<file path="config.mk">
export PLATFORM = asap7
export DESIGN_NAME = burst_len_planner
export DESIGN_NICKNAME = d
export VERILOG_FILES = /design/src/rtl/burst_planner_pkg.sv /design/src/rtl/seg_words_calc.sv /design/src/rtl/burst_len_planner.sv
export SDC_FILE = /design/constraint.sdc
export NUM_CORES = 1
export LEC_CHECK = 0
export ABC_AREA = 1
export BUFFER_PORTS_ARGS = -buffer_cell BUFx2_ASAP7_75t_R
export CAP_MARGIN = 20
export CORE_UTILIZATION = 56
export CORNER = BC
export DETAILED_ROUTE_END_ITERATION = 8
export PLACE_DENSITY = 0.83
export SLEW_MARGIN = 20
export SYNTH_ARGS = -nofsm -noshare
export SYNTH_HDL_FRONTEND = slang
export SYNTH_SLANG_ARGS = --single-unit
</file>
<file path="constraint.sdc">
# times in ps, capacitances in fF
create_clock -name clock -period 340 [get_ports clock]
set_input_delay 0 -clock clock [delete_from_list [all_inputs] [get_ports clock]]
set_output_delay 0 -clock clock [all_outputs]
set_load 1 [all_outputs]
</file>
<file path="src/rtl/burst_planner_pkg.sv">
// ---------------------------------------------------------------------------
// burst_planner_pkg
// Shared definitions for the burst_len_planner block:
//   - state_t       : planner FSM states (IDLE, MUL, DIV, ISSUE, GAP, DONE)
//   - WSIZE         : internal arithmetic width for pixel/word products
//   - MODE_LINE/ONCE: MODE parameter values (4-character strings)
//   - clog2()       : constant ceiling-log2 helper for elaboration-time sizing
// ---------------------------------------------------------------------------
package burst_planner_pkg;

  localparam int WSIZE = 48;

  typedef enum logic [2:0] {
    IDLE  = 3'd0,
    MUL   = 3'd1,
    DIV   = 3'd2,
    ISSUE = 3'd3,
    GAP   = 3'd4,
    DONE  = 3'd5
  } state_t;

  localparam logic [31:0] MODE_LINE = "LINE";
  localparam logic [31:0] MODE_ONCE = "ONCE";

  // Ceiling log2; clog2(1) = 0 so a 1-bit AXI word degenerates to no shift.
  function automatic int clog2(input longint unsigned value);
    longint unsigned v;
    int r;
    r = 0;
    v = (value > 0) ? value - 1 : 0;
    while (v > 0) begin
      r = r + 1;
      v = v >> 1;
    end
    return r;
  endfunction

endpackage

</file>
<file path="src/rtl/seg_words_calc.sv">
// ---------------------------------------------------------------------------
// seg_words_calc
// Converts a segment pixel count into AXI words, rounding up.
//   Stage 1 (registered on start): prod = pixels * DSIZE.
//   Stage 2 (combinational from the product register): words =
//     ceil(prod / AXI_DSIZE), done as a shift plus a carry for any remainder.
//   The caller registers 'words' in the cycle 'valid' is high.
// Ports:
//   clock, rst_n : clock and asynchronous active-low reset
//   start        : one-cycle request; pixels is sampled on this cycle
//   pixels       : segment pixel count (WSIZE bits)
//   valid        : product register holds the result of the last start
//   words        : rounded-up word count for the registered product
// ---------------------------------------------------------------------------
module seg_words_calc
  import burst_planner_pkg::*;
#(
  parameter int AXI_DSIZE = 256,
  parameter int DSIZE     = 24
) (
  input  logic             clock,
  input  logic             rst_n,
  input  logic             start,
  input  logic [WSIZE-1:0] pixels,
  output logic             valid,
  output logic [WSIZE-1:0] words
);

  localparam int               SHIFT    = clog2(AXI_DSIZE);
  localparam logic [WSIZE-1:0] DSIZE_W  = WSIZE'(DSIZE);
  // Low bits that fall below one AXI word; any of them set means a partial word.
  localparam logic [WSIZE-1:0] REM_MASK = (WSIZE'(1) << SHIFT) - WSIZE'(1);

  logic [WSIZE-1:0] prod_q, prod_d;
  logic             valid_q, valid_d;

  always_comb begin
    prod_d  = prod_q;
    valid_d = start;
    if (start) begin
      prod_d = pixels * DSIZE_W;
    end
  end

  always_ff @(posedge clock or negedge rst_n) begin
    if (!rst_n) begin
      prod_q  <= '0;
      valid_q <= 1'b0;
    end else begin
      prod_q  <= prod_d;
      valid_q <= valid_d;
    end
  end

  assign valid = valid_q;
  assign words = (prod_q >> SHIFT) + WSIZE'(|(prod_q & REM_MASK));

endmodule

</file>
<file path="src/rtl/burst_len_planner.sv">
// ---------------------------------------------------------------------------
// burst_len_planner
// Splits a hactive x vactive frame into AXI bursts of NOR_BURST_LEN words
// plus one shorter tail per segment (a line in "LINE" mode, the whole frame
// in "ONCE" mode). Each burst is presented with burst_valid and held until
// the consumer pulses burst_done. fsync at any time restarts the frame.
//
// Optional feature macro: BURST_PLANNER_PERF_CNT_EN
//   defined   : frame_burst_cnt counts accepted bursts (saturating, cleared
//               by fsync, held after frame_done)
//   undefined : frame_burst_cnt is tied to zero
//
// Ports:
//   clock, rst_n    : clock, asynchronous active-low reset
//   vactive,hactive : frame geometry, captured on fsync
//   fsync           : one-cycle frame start / restart
//   burst_done      : consumer accepts the presented burst
//   burst_valid     : burst descriptor presented
//   burst_len       : words in the presented burst
//   tail_status     : presented burst is shorter than NOR_BURST_LEN
//   line_last       : presented burst ends its segment
//   frame_last      : presented burst ends the frame
//   frame_done      : one-cycle pulse after the final burst is accepted
//   busy            : frame in progress
//   frame_burst_cnt : accepted bursts this frame (optional feature)
// ---------------------------------------------------------------------------
module burst_len_planner
  import burst_planner_pkg::*;
#(
  parameter int          NOR_BURST_LEN = 200,
  parameter logic [31:0] MODE          = MODE_LINE,
  parameter int          AXI_DSIZE     = 256,
  parameter int          DSIZE         = 24,
  parameter int          LSIZE         = 9
) (
  input  logic             clock,
  input  logic             rst_n,
  input  logic [15:0]      vactive,
  input  logic [15:0]      hactive,
  input  logic             fsync,
  input  logic             burst_done,
  output logic             burst_valid,
  output logic [LSIZE-1:0] burst_len,
  output logic             tail_status,
  output logic             line_last,
  output logic             frame_last,
  output logic             frame_done,
  output logic             busy,
  output logic [15:0]      frame_burst_cnt
);

  localparam bit               ONCE_MODE = (MODE == MODE_ONCE);
  localparam logic [WSIZE-1:0] NOR_W     = WSIZE'(NOR_BURST_LEN);

  state_t           state_q, state_d;
  logic [15:0]      hact_q, hact_d;
  logic [15:0]      vact_q, vact_d;
  logic [15:0]      seg_left_q, seg_left_d;
  logic [WSIZE-1:0] seg_words_q, seg_words_d;
  logic [WSIZE-1:0] rem_q, rem_d;

  logic             burst_valid_q, burst_valid_d;
  logic [LSIZE-1:0] burst_len_q, burst_len_d;
  logic             tail_q, tail_d;
  logic             line_last_q, line_last_d;
  logic             frame_last_q, frame_last_d;
  logic             frame_done_q, frame_done_d;
  logic             busy_q, busy_d;

  logic [WSIZE-1:0] pixels;
  logic             calc_valid;
  logic [WSIZE-1:0] calc_words;

  // Current burst as seen from the words still owed in this segment.
  logic [WSIZE-1:0] cur_len_w;
  logic             cur_last;
  logic             cur_frame_last;

  assign pixels = ONCE_MODE ? (WSIZE'(hact_q) * WSIZE'(vact_q)) : WSIZE'(hact_q);

  seg_words_calc #(
    .AXI_DSIZE(AXI_DSIZE),
    .DSIZE    (DSIZE)
  ) u_seg_words_calc (
    .clock (clock),
    .rst_n (rst_n),
    .start (state_q == MUL),
    .pixels(pixels),
    .valid (calc_valid),
    .words (calc_words)
  );

  assign cur_len_w      = (rem_q < NOR_W) ? rem_q : NOR_W;
  assign cur_last       = (rem_q <= NOR_W);
  assign cur_frame_last = cur_last && (seg_left_q == 16'd1);

  always_comb begin
    state_d     = state_q;
    hact_d      = hact_q;
    vact_d      = vact_q;
    seg_left_d  = seg_left_q;
    seg_words_d = seg_words_q;
    rem_d       = rem_q;

    if (fsync) begin
      // Restart wins over everything, including a same-cycle burst_done.
      hact_d  = hactive;
      vact_d  = vactive;
      state_d = MUL;
    end else begin
      case (state_q)
        IDLE: state_d = IDLE;
        MUL:  state_d = DIV;
        DIV: begin
          if (calc_valid) begin
            seg_words_d = calc_words;
            rem_d       = calc_words;
            seg_left_d  = ONCE_MODE ? 16'd1 : vact_q;
            state_d     = ((calc_words == '0) || (seg_left_d == 16'd0)) ? DONE : ISSUE;
          end
        end
        ISSUE: begin
          if (burst_done) begin
            if (cur_last) begin
              rem_d      = seg_words_q;
              seg_left_d = seg_left_q - 16'd1;
            end else begin
              rem_d = rem_q - cur_len_w;
            end
            state_d = cur_frame_last ? DONE : GAP;
          end
        end
        GAP:     state_d = ISSUE;
        DONE:    state_d = IDLE;
        default: state_d = IDLE;
      endcase
    end

    // Outputs are registered from the next-state view so they line up with
    // the state they describe and stay put while a burst waits in ISSUE.
    burst_valid_d = (state_d == ISSUE);
    burst_len_d   = '0;
    tail_d        = 1'b0;
    line_last_d   = 1'b0;
    frame_last_d  = 1'b0;
    if (burst_valid_d) begin
      burst_len_d  = LSIZE'((rem_d < NOR_W) ? rem_d : NOR_W);
      tail_d       = (rem_d < NOR_W);
      line_last_d  = (rem_d <= NOR_W);
      frame_last_d = line_last_d && (seg_left_d == 16'd1);
    end
    frame_done_d = (state_d == DONE);
    busy_d       = (state_d == MUL) || (state_d == DIV) ||
                   (state_d == ISSUE) || (state_d == GAP);
  end

  always_ff @(posedge clock or negedge rst_n) begin
    if (!rst_n) begin
      state_q       <= IDLE;
      hact_q        <= '0;
      vact_q        <= '0;
      seg_left_q    <= '0;
      seg_words_q   <= '0;
      rem_q         <= '0;
      burst_valid_q <= 1'b0;
      burst_len_q   <= '0;
      tail_q        <= 1'b0;
      line_last_q   <= 1'b0;
      frame_last_q  <= 1'b0;
      frame_done_q  <= 1'b0;
      busy_q        <= 1'b0;
    end else begin
      state_q       <= state_d;
      hact_q        <= hact_d;
      vact_q        <= vact_d;
      seg_left_q    <= seg_left_d;
      seg_words_q   <= seg_words_d;
      rem_q         <= rem_d;
      burst_valid_q <= burst_valid_d;
      burst_len_q   <= burst_len_d;
      tail_q        <= tail_d;
      line_last_q   <= line_last_d;
      frame_last_q  <= frame_last_d;
      frame_done_q  <= frame_done_d;
      busy_q        <= busy_d;
    end
  end

  assign burst_valid = burst_valid_q;
  assign burst_len   = burst_len_q;
  assign tail_status = tail_q;
  assign line_last   = line_last_q;
  assign frame_last  = frame_last_q;
  assign frame_done  = frame_done_q;
  assign busy        = busy_q;

`ifdef BURST_PLANNER_PERF_CNT_EN
  logic [15:0] burst_cnt_q, burst_cnt_d;

  always_comb begin
    burst_cnt_d = burst_cnt_q;
    if (fsync) begin
      burst_cnt_d = '0;
    end else if ((state_q == ISSUE) && burst_done && (burst_cnt_q != 16'hFFFF)) begin
      burst_cnt_d = burst_cnt_q + 16'd1;
    end
  end

  always_ff @(posedge clock or negedge rst_n) begin
    if (!rst_n) begin
      burst_cnt_q <= '0;
    end else begin
      burst_cnt_q <= burst_cnt_d;
    end
  end

  assign frame_burst_cnt = burst_cnt_q;
`else
  assign frame_burst_cnt = '0;
`endif

endmodule

</file>
[Word-level counts from Yosys, hierarchy flattened]
Index checks and enable logic that the tools add are counted.
Cells by class
  $add $sub $neg: 3
  $mul: 1
  div/mod/pow operators: 0
  order comparisons: 4
  equal/unequal tests: 11
  shift operators: 0
  multiplexer cells: 22
  bitwise logic cells: 1
  reductions and logical operators: 10
Operator list (count)
  $mux 48: 5
  $le 48x8->1 const B: 2
  $lt 48x8->1 const B: 2
  $pmux 48 s2: 1
  $mux 16: 4
  $logic_not 48->1: 1
  $sub 48x48->48: 1
  $add 40x1->41: 1
  $eq 16x1->1 const B: 2
  $pmux 16 s2: 1
  $mul 16x2->18 const B: 1
  $mux 9: 2
  $logic_not 16->1: 1
  $sub 16x1->16 const B: 1
  $eq 3x2->1 const B: 4
  $mux 3: 4
  $pmux 3 s4: 1
  $eq 3x3->1 const B: 3
  $eq 3x1->1 const B: 2
  $reduce_or 5->1: 1
  $logic_or 1x1->1: 4
  $mux 1: 4
  $reduce_and 3->1: 1
  $logic_and 1x1->1: 2
  $not 1->1: 1
Word-level totals
  register bits after elaboration: 208
  bits in latches: 0
  RAM bits: 0
  ROM bits: 0
  input port bits: 36
  output and inout bits: 31
  logic and storage cells: 67
  memories kept: 0

[Logic depth before layout (Yosys ltp)]
Gate-level depths: netlist of run 1.
  depth after elaboration: 12
  gate-level depth with buffers: 20
  mapped depth without buffers: 19

[By module]
From an unflattened synthesis of run 1, not the netlist that was laid out.
Unflattened totals
  cell total of the unflattened synthesis: 2349
  area total of the unflattened synthesis: 281.948 um2
By module, submodules not included
  burst_len_planner: times used 1, cells each 1398, area an instance 175.543 um2, sequential area each 61.032 um2
  seg_words_calc: times used 1, cells each 951, area an instance 106.405 um2, sequential area each 17.438 um2

[Worst setup path before layout of run 1]
Ideal clock, no wire load.
  path kind: register to register
  start point: reg hact_q[1]
  end point: reg u_seg_words_calc.prod_q[18]
  library setup time: 14.8 ps
  arrival time: 346.3 ps
  data required time: 325.2 ps
  path slack: -21.0 ps
  cell stages (with the launch flop): 20
  path buffers: 0
  period minus slack after synthesis: 361.0 ps
  path through: DFFASRHQNx1 -> OA21x2 -> OAI22x1 -> FAx1 -> INVx1 -> FAx1 -> INVx1 -> FAx1 -> NOR2x1 -> OA21x2 -> NAND2x1 -> INVx1 -> OAI22x1 -> NOR2x1 -> AO21x1 -> INVx1 -> OA21x2 -> MAJx2 -> XOR2x2 -> AO21x1
On the way
  longest elaborated chain between the ends: 1
RTL lines
  start, declared: line burst_len_planner.sv:56  | logic [15:0] hact_q, hact_d;
  start signal, assigned: line burst_len_planner.sv:174  | hact_q <= hact_d;
  $mul 16x2->18: line seg_words_calc.sv:41  | prod_d = pixels * DSIZE_W;
  end signal, assigned: line seg_words_calc.sv:50  | prod_q <= prod_d;
  end, declared: line seg_words_calc.sv:34  | logic [WSIZE-1:0] prod_q, prod_d;
Every way passes these cells.
A chain may end at the register's enable or synchronous reset.

[Worst setup path after layout of run 1]
  start point: reg hact_q[2]
  end point: reg u_seg_words_calc.prod_q[18]
The elaborated chain is that of the path after synthesis.

==> impl_metrics.csv, run 1 <==
group,metric,value,unit
grt,grt_first_pass_wirelength,6243,µm
clock_tree,numCtsBuffers,17,
floorplanning,pin_count,67,
grt,grtUsageTotal,13.37,%
hold_path,hold_class,"in2async",
timing,slew_viol_final,0,
floorplanning,start_util,56.70,%
drt,vias,13370,
clock_tree,clk_path_buf_depth,2,
cells_and_area,area.sequential,55.35,µm²
cells_and_area,postLayoutCoreUtil,71.28,%
synthesis,synthCells,1308,
drt,wl_per_cell,2.123,µm
clock_tree,clk_pin_slew_worst_paths,14,ps
drt,drc,0,
timing,fmax,2.695,GHz
timing,setup_viol_count_final,4,
cells_and_area,antenna_cells,0,
place,place.gp.congestion,0.6241,
timing,fin_worst_skew,6.099,ps
floorplanning,die_h,19.14,µm
clock_tree,htreeDepth,4,
status,violations,"negative setup slack",
synthesis,syn_avg_cell_area,0.1258,µm²
synthesis,ys_warn_count,1,
timing,fin_ws,-31.09,ps
critical_path,required,390,ps
floorplanning,coreArea,290.3,µm²
job,max_cap_violations,0,
critical_path,critical_path.startpoint_type,"flop",
synthesis,synth.yosys.seq_area_share,33.63,%
cells_and_area,design_area,206.9,µm²
floorplanning,num_rows,63,
status,run_status,"finished, violations left",
cells_and_area,final_cell_mix,"BUFx2 (221), INVx1 (210), NOR2x1 (174)",
floorplanning,die_w,19.14,µm
place,io_buffers,49,
timing,whs,0.4769,ps
power_and_ir_drop,p_leak,117.7,nW
drt,routed_wl,4100,µm
clock_tree,clk_latency,66,ps
clock_tree,cts-root-buf,"BUFx4",
critical_path,critPathLaunch,"hact_q[2]",
timing,rsz0062_at_grt,"yes",
drt,dr.pass1.iters,4,
critical_path,path_max_fanout,2,
place,placed_cell_area,183.0,µm²
cells_and_area,fin_nets,1831,
cells_and_area,multi_input_area,94.29,µm²
grt,grt_pass1_vias,12160,
power_and_ir_drop,ir_worst_vdd,11.75,mV
cells_and_area,drive_gt1_share,32.35,%
power_and_ir_drop,power.total,4.856,mW
cells_and_area,mostFrequentLayoutCell,"BUFx2",
timing,tightestPinTransition,167.4,ps
power_and_ir_drop,cellPowerDensity,23470,mW/mm²
timing,slew_headroom,47.68,%
cells_and_area,num-fill-cells,1224,
synthesis,synth_area,164.6,µm²
drt,vias_per_cell,6.922,
timing,period_share,109.1,%
timing,tns,-64.58,ps
clock_tree,clock_sinks,146,
critical_path,cp-end-kind,"flop",
drt,drtIter0Drc,232,
floorplanning,dieArea,366.5,µm²
place,dpl.hpwl,2553,µm
timing,fin_crit,371.1,ps
clock_tree,cts_tree,"done",
synthesis,ys.flop_type,"DFFASRHQNx1",
synthesis,synth-seq-cells,146,
grt,overflow,0,
critical_path,r2r_end,"u_seg_words_calc.prod_q[18]",
drt,final_antenna_net_count,0,
timing,hold_viol,0,
critical_path,timing.rr.start,"hact_q[2]",
critical_path,crit_arrival,421,ps
synthesis,async_reset_ff_share,100.0,%
critical_path,r2r_slack,-31,ps
synthesis,yosysUniqueCellTypes,42,
critical_path,ff2ff_path_depth,19,
cells_and_area,syn_to_final_growth,25.72,%
critical_path,critical_path_class,"reg2reg",
grt,grt_max_degree,67,
[cells in the mapped netlist (all sizes together) (17+ instances only)]
cell type  count  area share, %
NAND3         38            4.0
NAND2        139            7.8
BUF           71            3.6
AOI21         95            6.7
INV          229            6.2
XOR2          33            3.2
OAI21         87            6.2
NOR2         195             11
AO22          17            1.4
AND2          40            2.1
OA21          22            1.4
AO21          92            4.9
AND3          22            1.2
DFFASRHQN    146             34
[registers in the layout (all words and copies together), names as in the netlist, 3 cells and up]
register,flops
rem_q,48
u_seg_words_calc.prod_q,18
hact_q,16
seg_left_q,16
vact_q,16
seg_words_q,14
burst_len,8
state_q,3
[cells by family (layout without fill, tap and decap cells)]
logic type,count (synthesis),count (layout),synth area share [%]
and+or+nand+nor,485,485,30.01
AOI/OAI and AO/OA,335,335,22.55
buffers and inverters,300,636,9.789
DFF,146,146,33.63
xor gates and xnor gates,36,36,3.517
adders and majority gates,4,4,0.4518
other,2,163,0.05315
[metrics by stage]
stage | worst slack (ps) | cells
after floorplan | -19.53 | 1469
after global placement | -3.969 | 1681
after detailed placement | -10.08 | 1681
after CTS | -8.601 | 1894
after global routing | -37.86 | 1931
final | -31.09 | 1931
[worst max-delay path: stages (launching register included)]
cell and delay (ps):
DFFASRHQNx1 46, OA21x2 21, OAI22x1 12, FAx1 20, INVx1 13, FAx1 17, INVx1 17, FAx1 27
NOR2x1 16, OA21x2 22, NAND2x1 11, INVx2 8, OAI22x1 13, NOR2x1 10, AO21x1 19, INVx1 10
OA21x2 17, MAJx2 16, XOR2x2 24, AO21x1 14
[final cells by class]
cell class	count	share of cell area, %
Inverter	229	5.024
Clock buffer	23	2.149
Clock inverter	9	0.3946
Timing Repair Buffer	375	14.89
Sequential cell	146	26.75
Tap cell	126	1.776
Tie cell	163	3.446
Multi-Input combinational cell	860	45.57
[what timing repair did]
item	CTS	global route
hold endpoints to repair	86	0
resized for setup	2	44
cloned	0	1
pin swaps	11	52
hold buffers	171	0
endpoints found under the setup margin	12	17
setup buffers	10	39
[metal layers]
| layer | GRT usage [%] | wire [µm] | vias to the layer above |
|---|---|---|---|
| M1 | - | - | 4934 |
| M2 | 29.80 | 1268 | 7221 |
| M3 | 30.03 | 2224 | 1140 |
| M4 | 2.764 | 547 | 72 |
| M5 | 2.006 | 59 | 0 |
| M6 | 0 | 0 | 0 |
| M7 | 0 | 0 | - |
[worst max path at each step]
stage | endpoint | slack (ps) | cells past startpoint
5_1_grt | u_seg_words_calc.prod_q[18] | -38 | 19
6_report | u_seg_words_calc.prod_q[18] | -31 | 19
4_1_cts | u_seg_words_calc.prod_q[18] | -9 | 19
2_1_floorplan | u_seg_words_calc.prod_q[18] | -20 | 19
3_5_place_dp | burst_len[1] | -10 | 15
3_3_place_gp | burst_len[0] | -4 | 15
[report_power, final]
| group | switching (mW) | internal, mW | total (mW) |
|---|---|---|---|
| Combinational | 1.85 | 1.34 | 3.19 |
| Clock | 0.283 | 0.381 | 0.664 |
| Sequential | 0.199 | 0.803 | 1.00 |
Power figures use the tool's default switching activity.
==> inputs of run 2 (changes only) <==
GPL_ROUTABILITY_DRIVEN = 0   (was unset)
SKIP_CTS_REPAIR_TIMING = 1   (was unset)
==> impl_metrics.csv, run 2 (same netlist as run 1, synthesis figures left out) <==
group,metric,value,unit
job,max_cap_violations,0,
cells_and_area,largest-register,"rem_q",
cells_and_area,final_cell_mix,"BUFx2 (219), INVx1 (212), NOR2x1 (174)",
timing,setup_viol_count_final,10,
floorplanning,start_util,56.70,%
critical_path,path_cells,"OA21x2 > OAI22x1 > FAx1 > INVx1 > FAx1 > INVx1 > FAx1 > NOR2x1 > OA21x2 > NAND2x1 > INVx1 > OAI22x1 > NOR2x1 > AO21x1 > INVx1 > OA21x2 > MAJx2 > XOR2x2 > AO21x1",
clock_tree,clk_pin_slew_worst_paths,14,ps
cells_and_area,mostFrequentLayoutCell,"BUFx2",
critical_path,crit_path_max_incr_delay,45,ps
cells_and_area,fin_nets,1810,
place,io_buffers,49,
drt,dr.pass1.iters,4,
floorplanning,dieArea,366.5,µm²
grt,m3_usage,24.64,%
critical_path,timing.rr.start,"hact_q[1]",
cells_and_area,largest_reg_flops,48,
timing,hold_viol,0,
cells_and_area,postLayoutCoreUtil,70.45,%
critical_path,critical_path_class,"reg2reg",
floorplanning,num_rows,63,
critical_path,critical_path.startpoint_type,"flop",
timing,fin_worst_skew,6.163,ps
drt,vias_per_cell,6.970,
critical_path,critical-path-slowest-cell,"DFFASRHQNx1",
place,dp_cells,1681,
critical_path,path_max_fanout,2,
cells_and_area,reg.largest.list,"rem_q x48, u_seg_words_calc.prod_q x18",
timing,fmax,2.713,GHz
cells_and_area,syn_to_final_growth,24.26,%
power_and_ir_drop,p_leak,114.8,nW
grt,grt_util_m2,25.32,%
status,run_status,"finished, violations left",
power_and_ir_drop,ir_worst_vdd,11.07,mV
grt,overflow,0,
floorplanning,die_h,19.14,µm
timing,fin_crit,368.5,ps
grt,grt_max_degree,67,
drt,drc,0,
critical_path,critPathLaunch,"hact_q[1]",
timing,period_share,108.4,%
grt,grt_pass1_vias,10890,
timing,slew_viol_final,0,
power_and_ir_drop,cellPowerDensity,23240,mW/mm²
hold_path,hold_class,"in2async",
critical_path,crit_arrival,418,ps
critical_path,cp-end-kind,"flop",
drt,vias,13310,
cells_and_area,drive_gt1_share,31.39,%
place,pre_cts_ws,-10.08,ps
timing,tightestPinTransition,157.6,ps
cells_and_area,num-fill-cells,1254,
floorplanning,die_w,19.14,µm
status,violations,"negative setup slack",
clock_tree,htreeDepth,4,
cells_and_area,antenna_cells,0,
timing,rsz0062_at_grt,"yes",
drt,wl_per_cell,2.088,µm
clock_tree,clk_path_buf_depth,2,
cells_and_area,layoutNonFillerInstCount,1910,
place,dpl.hpwl,2553,µm
clock_tree,numCtsBuffers,17,
drt,drtIter0Drc,267,
floorplanning,pin_count,67,
timing,slew_headroom,50.75,%
grt,grtUsageTotal,11.20,%
critical_path,required,389,ps
grt,use_m4,2.603,%
floorplanning,coreArea,290.3,µm²
drt,routed_wl,3988,µm
timing,fin_ws,-28.54,ps
clock_tree,cts_tree,"done",
clock_tree,clock_sinks,146,
critical_path,path_common_cell,"INVx1",
drt,final_antenna_net_count,0,
grt,busiest_layer,"M2",
grt,grt_first_pass_wirelength,5307,µm
clock_tree,cts-root-buf,"BUFx4",
clock_tree,clk_latency,66,ps
run 2: cell count changes in the layout (fill, tap and decap cells not counted), sizes merged:
cell and change:
BUF -21
run 2: path summary, 6_finish.rpt:
check	to	slack, ps	cells after the start
min in group clock	state_q[1]	5	5
max in group asynchronous	rem_q[5]	296	6
hold reg to reg	seg_words_q[8]	39	1
setup reg to reg	u_seg_words_calc.prod_q[18]	-29	19
hold / removal	rem_q[43]	3	5
setup / recovery	u_seg_words_calc.prod_q[18]	-29	19
run 2: stage by stage:
stage               total power [mW]  area (µm²)  TNS (ps)  hold WS (ps)
finish                         4.752       204.5    -83.88         2.564
global route                   4.885       204.5    -185.2         4.018
CTS                            4.476       188.2    -154.4        -56.74
detailed placement             3.817       183.0    -83.49         13.96
global placement               3.782       183.0    -24.59         13.74
floorplan                      3.362       171.9    -106.2        -16.90
run 2: layout make-up:
type	instances	area, µm²	share of cell area (%)
clock buffers	23	4.447	2.175
repair buffers	354	28.50	13.94
clock inverters	9	0.8165	0.3993
well taps	126	3.674	1.797
inverters	229	10.32	5.048
tie cells	163	7.130	3.486
multi-input cells	860	94.26	46.09
flip-flops and latches	146	55.35	27.06
run 2: worst max-delay path: cells and delay by family, from the launching register on:
| kind | cells | cell delay, ps |
|---|---|---|
| compound gates | 7 | 117 |
| xor+xnor | 1 | 23 |
| fa+ha+maj | 4 | 81 |
| buf+inv | 4 | 50 |
| flops | 1 | 45 |
| simple gates | 3 | 35 |
run 2: metal layers:
| metal | wire length [µm] | share of wire [%] |
|---|---|---|
| M7 | 0 | 0 |
| M6 | 0 | 0 |
| M5 | 67 | 1.7 |
| M4 | 526 | 13 |
| M3 | 2158 | 54 |
| M2 | 1235 | 31 |
run 2: power by group:
group | internal (mW) | switching (mW) | total (mW)
Clock | 0.381 | 0.286 | 0.667
Combinational | 1.26 | 1.82 | 3.08
Sequential | 0.803 | 0.199 | 1.00
==> inputs of run 3 (changes only) <==
CORE_UTILIZATION = 40   (was 56)
PLACE_DENSITY = 0.64   (was 0.83)
SLEW_MARGIN = unset   (was 20)
==> impl_metrics.csv, run 3 (same netlist as run 1, synthesis figures left out) <==
group,metric,value,unit
status,run_status,"finished, violations left",
status,violations,"negative setup slack",
critical_path,r2r_end,"u_seg_words_calc.prod_q[18]",
cells_and_area,drive_gt1_share,31.11,%
drt,drtIter0Drc,190,
critical_path,critical_path.startpoint_type,"flop",
cells_and_area,postLayoutCoreUtil,50.89,%
drt,drc,0,
floorplanning,coreArea,404.6,µm²
critical_path,required,390,ps
critical_path,cp-end-kind,"flop",
drt,wl_per_cell,1.924,µm
timing,rsz0062_at_grt,"yes",
timing,slew_headroom,46.66,%
timing,period_share,102.1,%
clock_tree,clk_pin_slew_worst_paths,14,ps
clock_tree,numCtsBuffers,17,
clock_tree,clk_latency,66,ps
grt,grt_first_pass_wirelength,5555,µm
cells_and_area,reg.largest.list,"rem_q x48, u_seg_words_calc.prod_q x18",
drt,final_antenna_net_count,0,
timing,tightestPinTransition,170.7,ps
timing,whs,4.687,ps
floorplanning,pin_count,67,
place,io_buffers,49,
critical_path,r2r_slack,-7,ps
drt,vias_per_cell,6.470,
timing,fin_crit,347.2,ps
power_and_ir_drop,ir_worst_vdd,8.922,mV
place,dp_cells,1715,
cells_and_area,largest_reg_flops,48,
floorplanning,num_rows,74,
drt,routed_wl,3743,µm
cells_and_area,antenna_cells,0,
grt,overflow,0,
cells_and_area,largest-register,"rem_q",
timing,fmax,2.880,GHz
timing,fin_ws,-7.241,ps
clock_tree,htreeDepth,4,
timing,fin_worst_skew,5.317,ps
grt,grt_pass1_vias,10940,
timing,slew_viol_final,0,
critical_path,timing.rr.start,"hact_q[1]",
drt,dr.pass1.iters,4,
floorplanning,start_util,40.68,%
clock_tree,cts_tree,"done",
clock_tree,cts-root-buf,"BUFx4",
critical_path,critPathLaunch,"hact_q[1]",
cells_and_area,final_cell_mix,"BUFx2 (222), INVx1 (218), NOR2x1 (178)",
cells_and_area,layoutNonFillerInstCount,1945,
critical_path,crit_path_end,"u_seg_words_calc.prod_q[18]",
cells_and_area,mostFrequentLayoutCell,"BUFx2",
clock_tree,clock_sinks,146,
critical_path,ff2ff_path_depth,19,
cells_and_area,syn_to_final_growth,25.11,%
place,dpl.hpwl,2706,µm
clock_tree,clk_path_buf_depth,2,
timing,setup_viol_count_final,3,
floorplanning,die_h,22.28,µm
critical_path,critical_path_class,"reg2reg",
floorplanning,dieArea,496.6,µm²
cells_and_area,num-fill-cells,2024,
place,placed_cell_area,184.8,µm²
critical_path,path_max_fanout,2,
power_and_ir_drop,p_leak,115.6,nW
cells_and_area,design_area,205.9,µm²
grt,grtUsageTotal,8.697,%
timing,hold_viol,0,
drt,vias,12580,
job,max_cap_violations,0,
cells_and_area,fin_nets,1823,
power_and_ir_drop,cellPowerDensity,22760,mW/mm²
grt,grt_max_degree,75,
hold_path,hold_class,"in2reg",
floorplanning,die_w,22.28,µm
critical_path,crit_arrival,397,ps
-- run 3: worst min path at each step --
stage                      startpoint           end  slack [ps]  cells after the start
final                      vactive[4]     vact_q[4]           5                      7
after global routing       hactive[6]     hact_q[6]         0.8                      7
after CTS                  hactive[6]     hact_q[6]         -60                      2
after detailed placement  hactive[13]    hact_q[13]          14                      2
after global placement     vactive[0]     vact_q[0]          14                      2
after floorplan                 rst_n  burst_len[0]         -17                      0
-- run 3: cell type report --
class                   count  area, µm²  share of cell area, %
clock inverters             8     0.9769                 0.4744
well taps                 148      4.316                  2.096
tie cells                 163      7.130                  3.462
clock buffers              24      4.564                  2.216
repair buffers            367      29.66                  14.40
flip-flops and latches    146      55.35                  26.88
inverters                 229      10.19                  4.949
multi-input cells         860      93.73                  45.52
-- run 3: where the power goes --
part	switching (mW)	total, mW	internal [mW]
clock	0.281	0.669	0.388
combinational	1.77	3.02	1.25
sequential	0.192	0.995	0.803
total	2.24	4.69	2.44
-- run 3: through the flow --
stage / TNS (ps) / setup WS (ps) / power (mW)
finish: -8.839 / -7.241 / 4.687
global route: -166.5 / -24.45 / 4.853
CTS: -40.46 / -9.253 / 4.511
detailed placement: -3.016 / -3.016 / 3.838
global placement: -2.698 / -2.698 / 3.820
floorplan: -106.2 / -19.53 / 3.362
-- run 3: metal layers --
metal | global-route usage (%) | wire (µm) | vias up
M5 | 1.841 | 68 | 0
M4 | 1.789 | 292 | 70
M1 | - | - | 4918
M6 | 0 | 0 | 0
M7 | 0 | 0 | -
M3 | 18.35 | 1952 | 612
M2 | 20.16 | 1430 | 6984
-- run 3: worst max-delay path, cell delays in order, from the launching register on --
cell and delay [ps]:
DFFASRHQNx1 43, OA21x2 21, OAI22x1 11, FAx1 17, INVx1 12, FAx1 16, INVx1 16, FAx1 24
NOR2x1 14, OA21x2 20, NAND2x1 8, INVx1 10, OAI22x1 12, NOR2x1 9, AO21x1 18, INVx1 9
OA21x2 16, MAJx2 16, XOR2x2 23, AO21x1 12
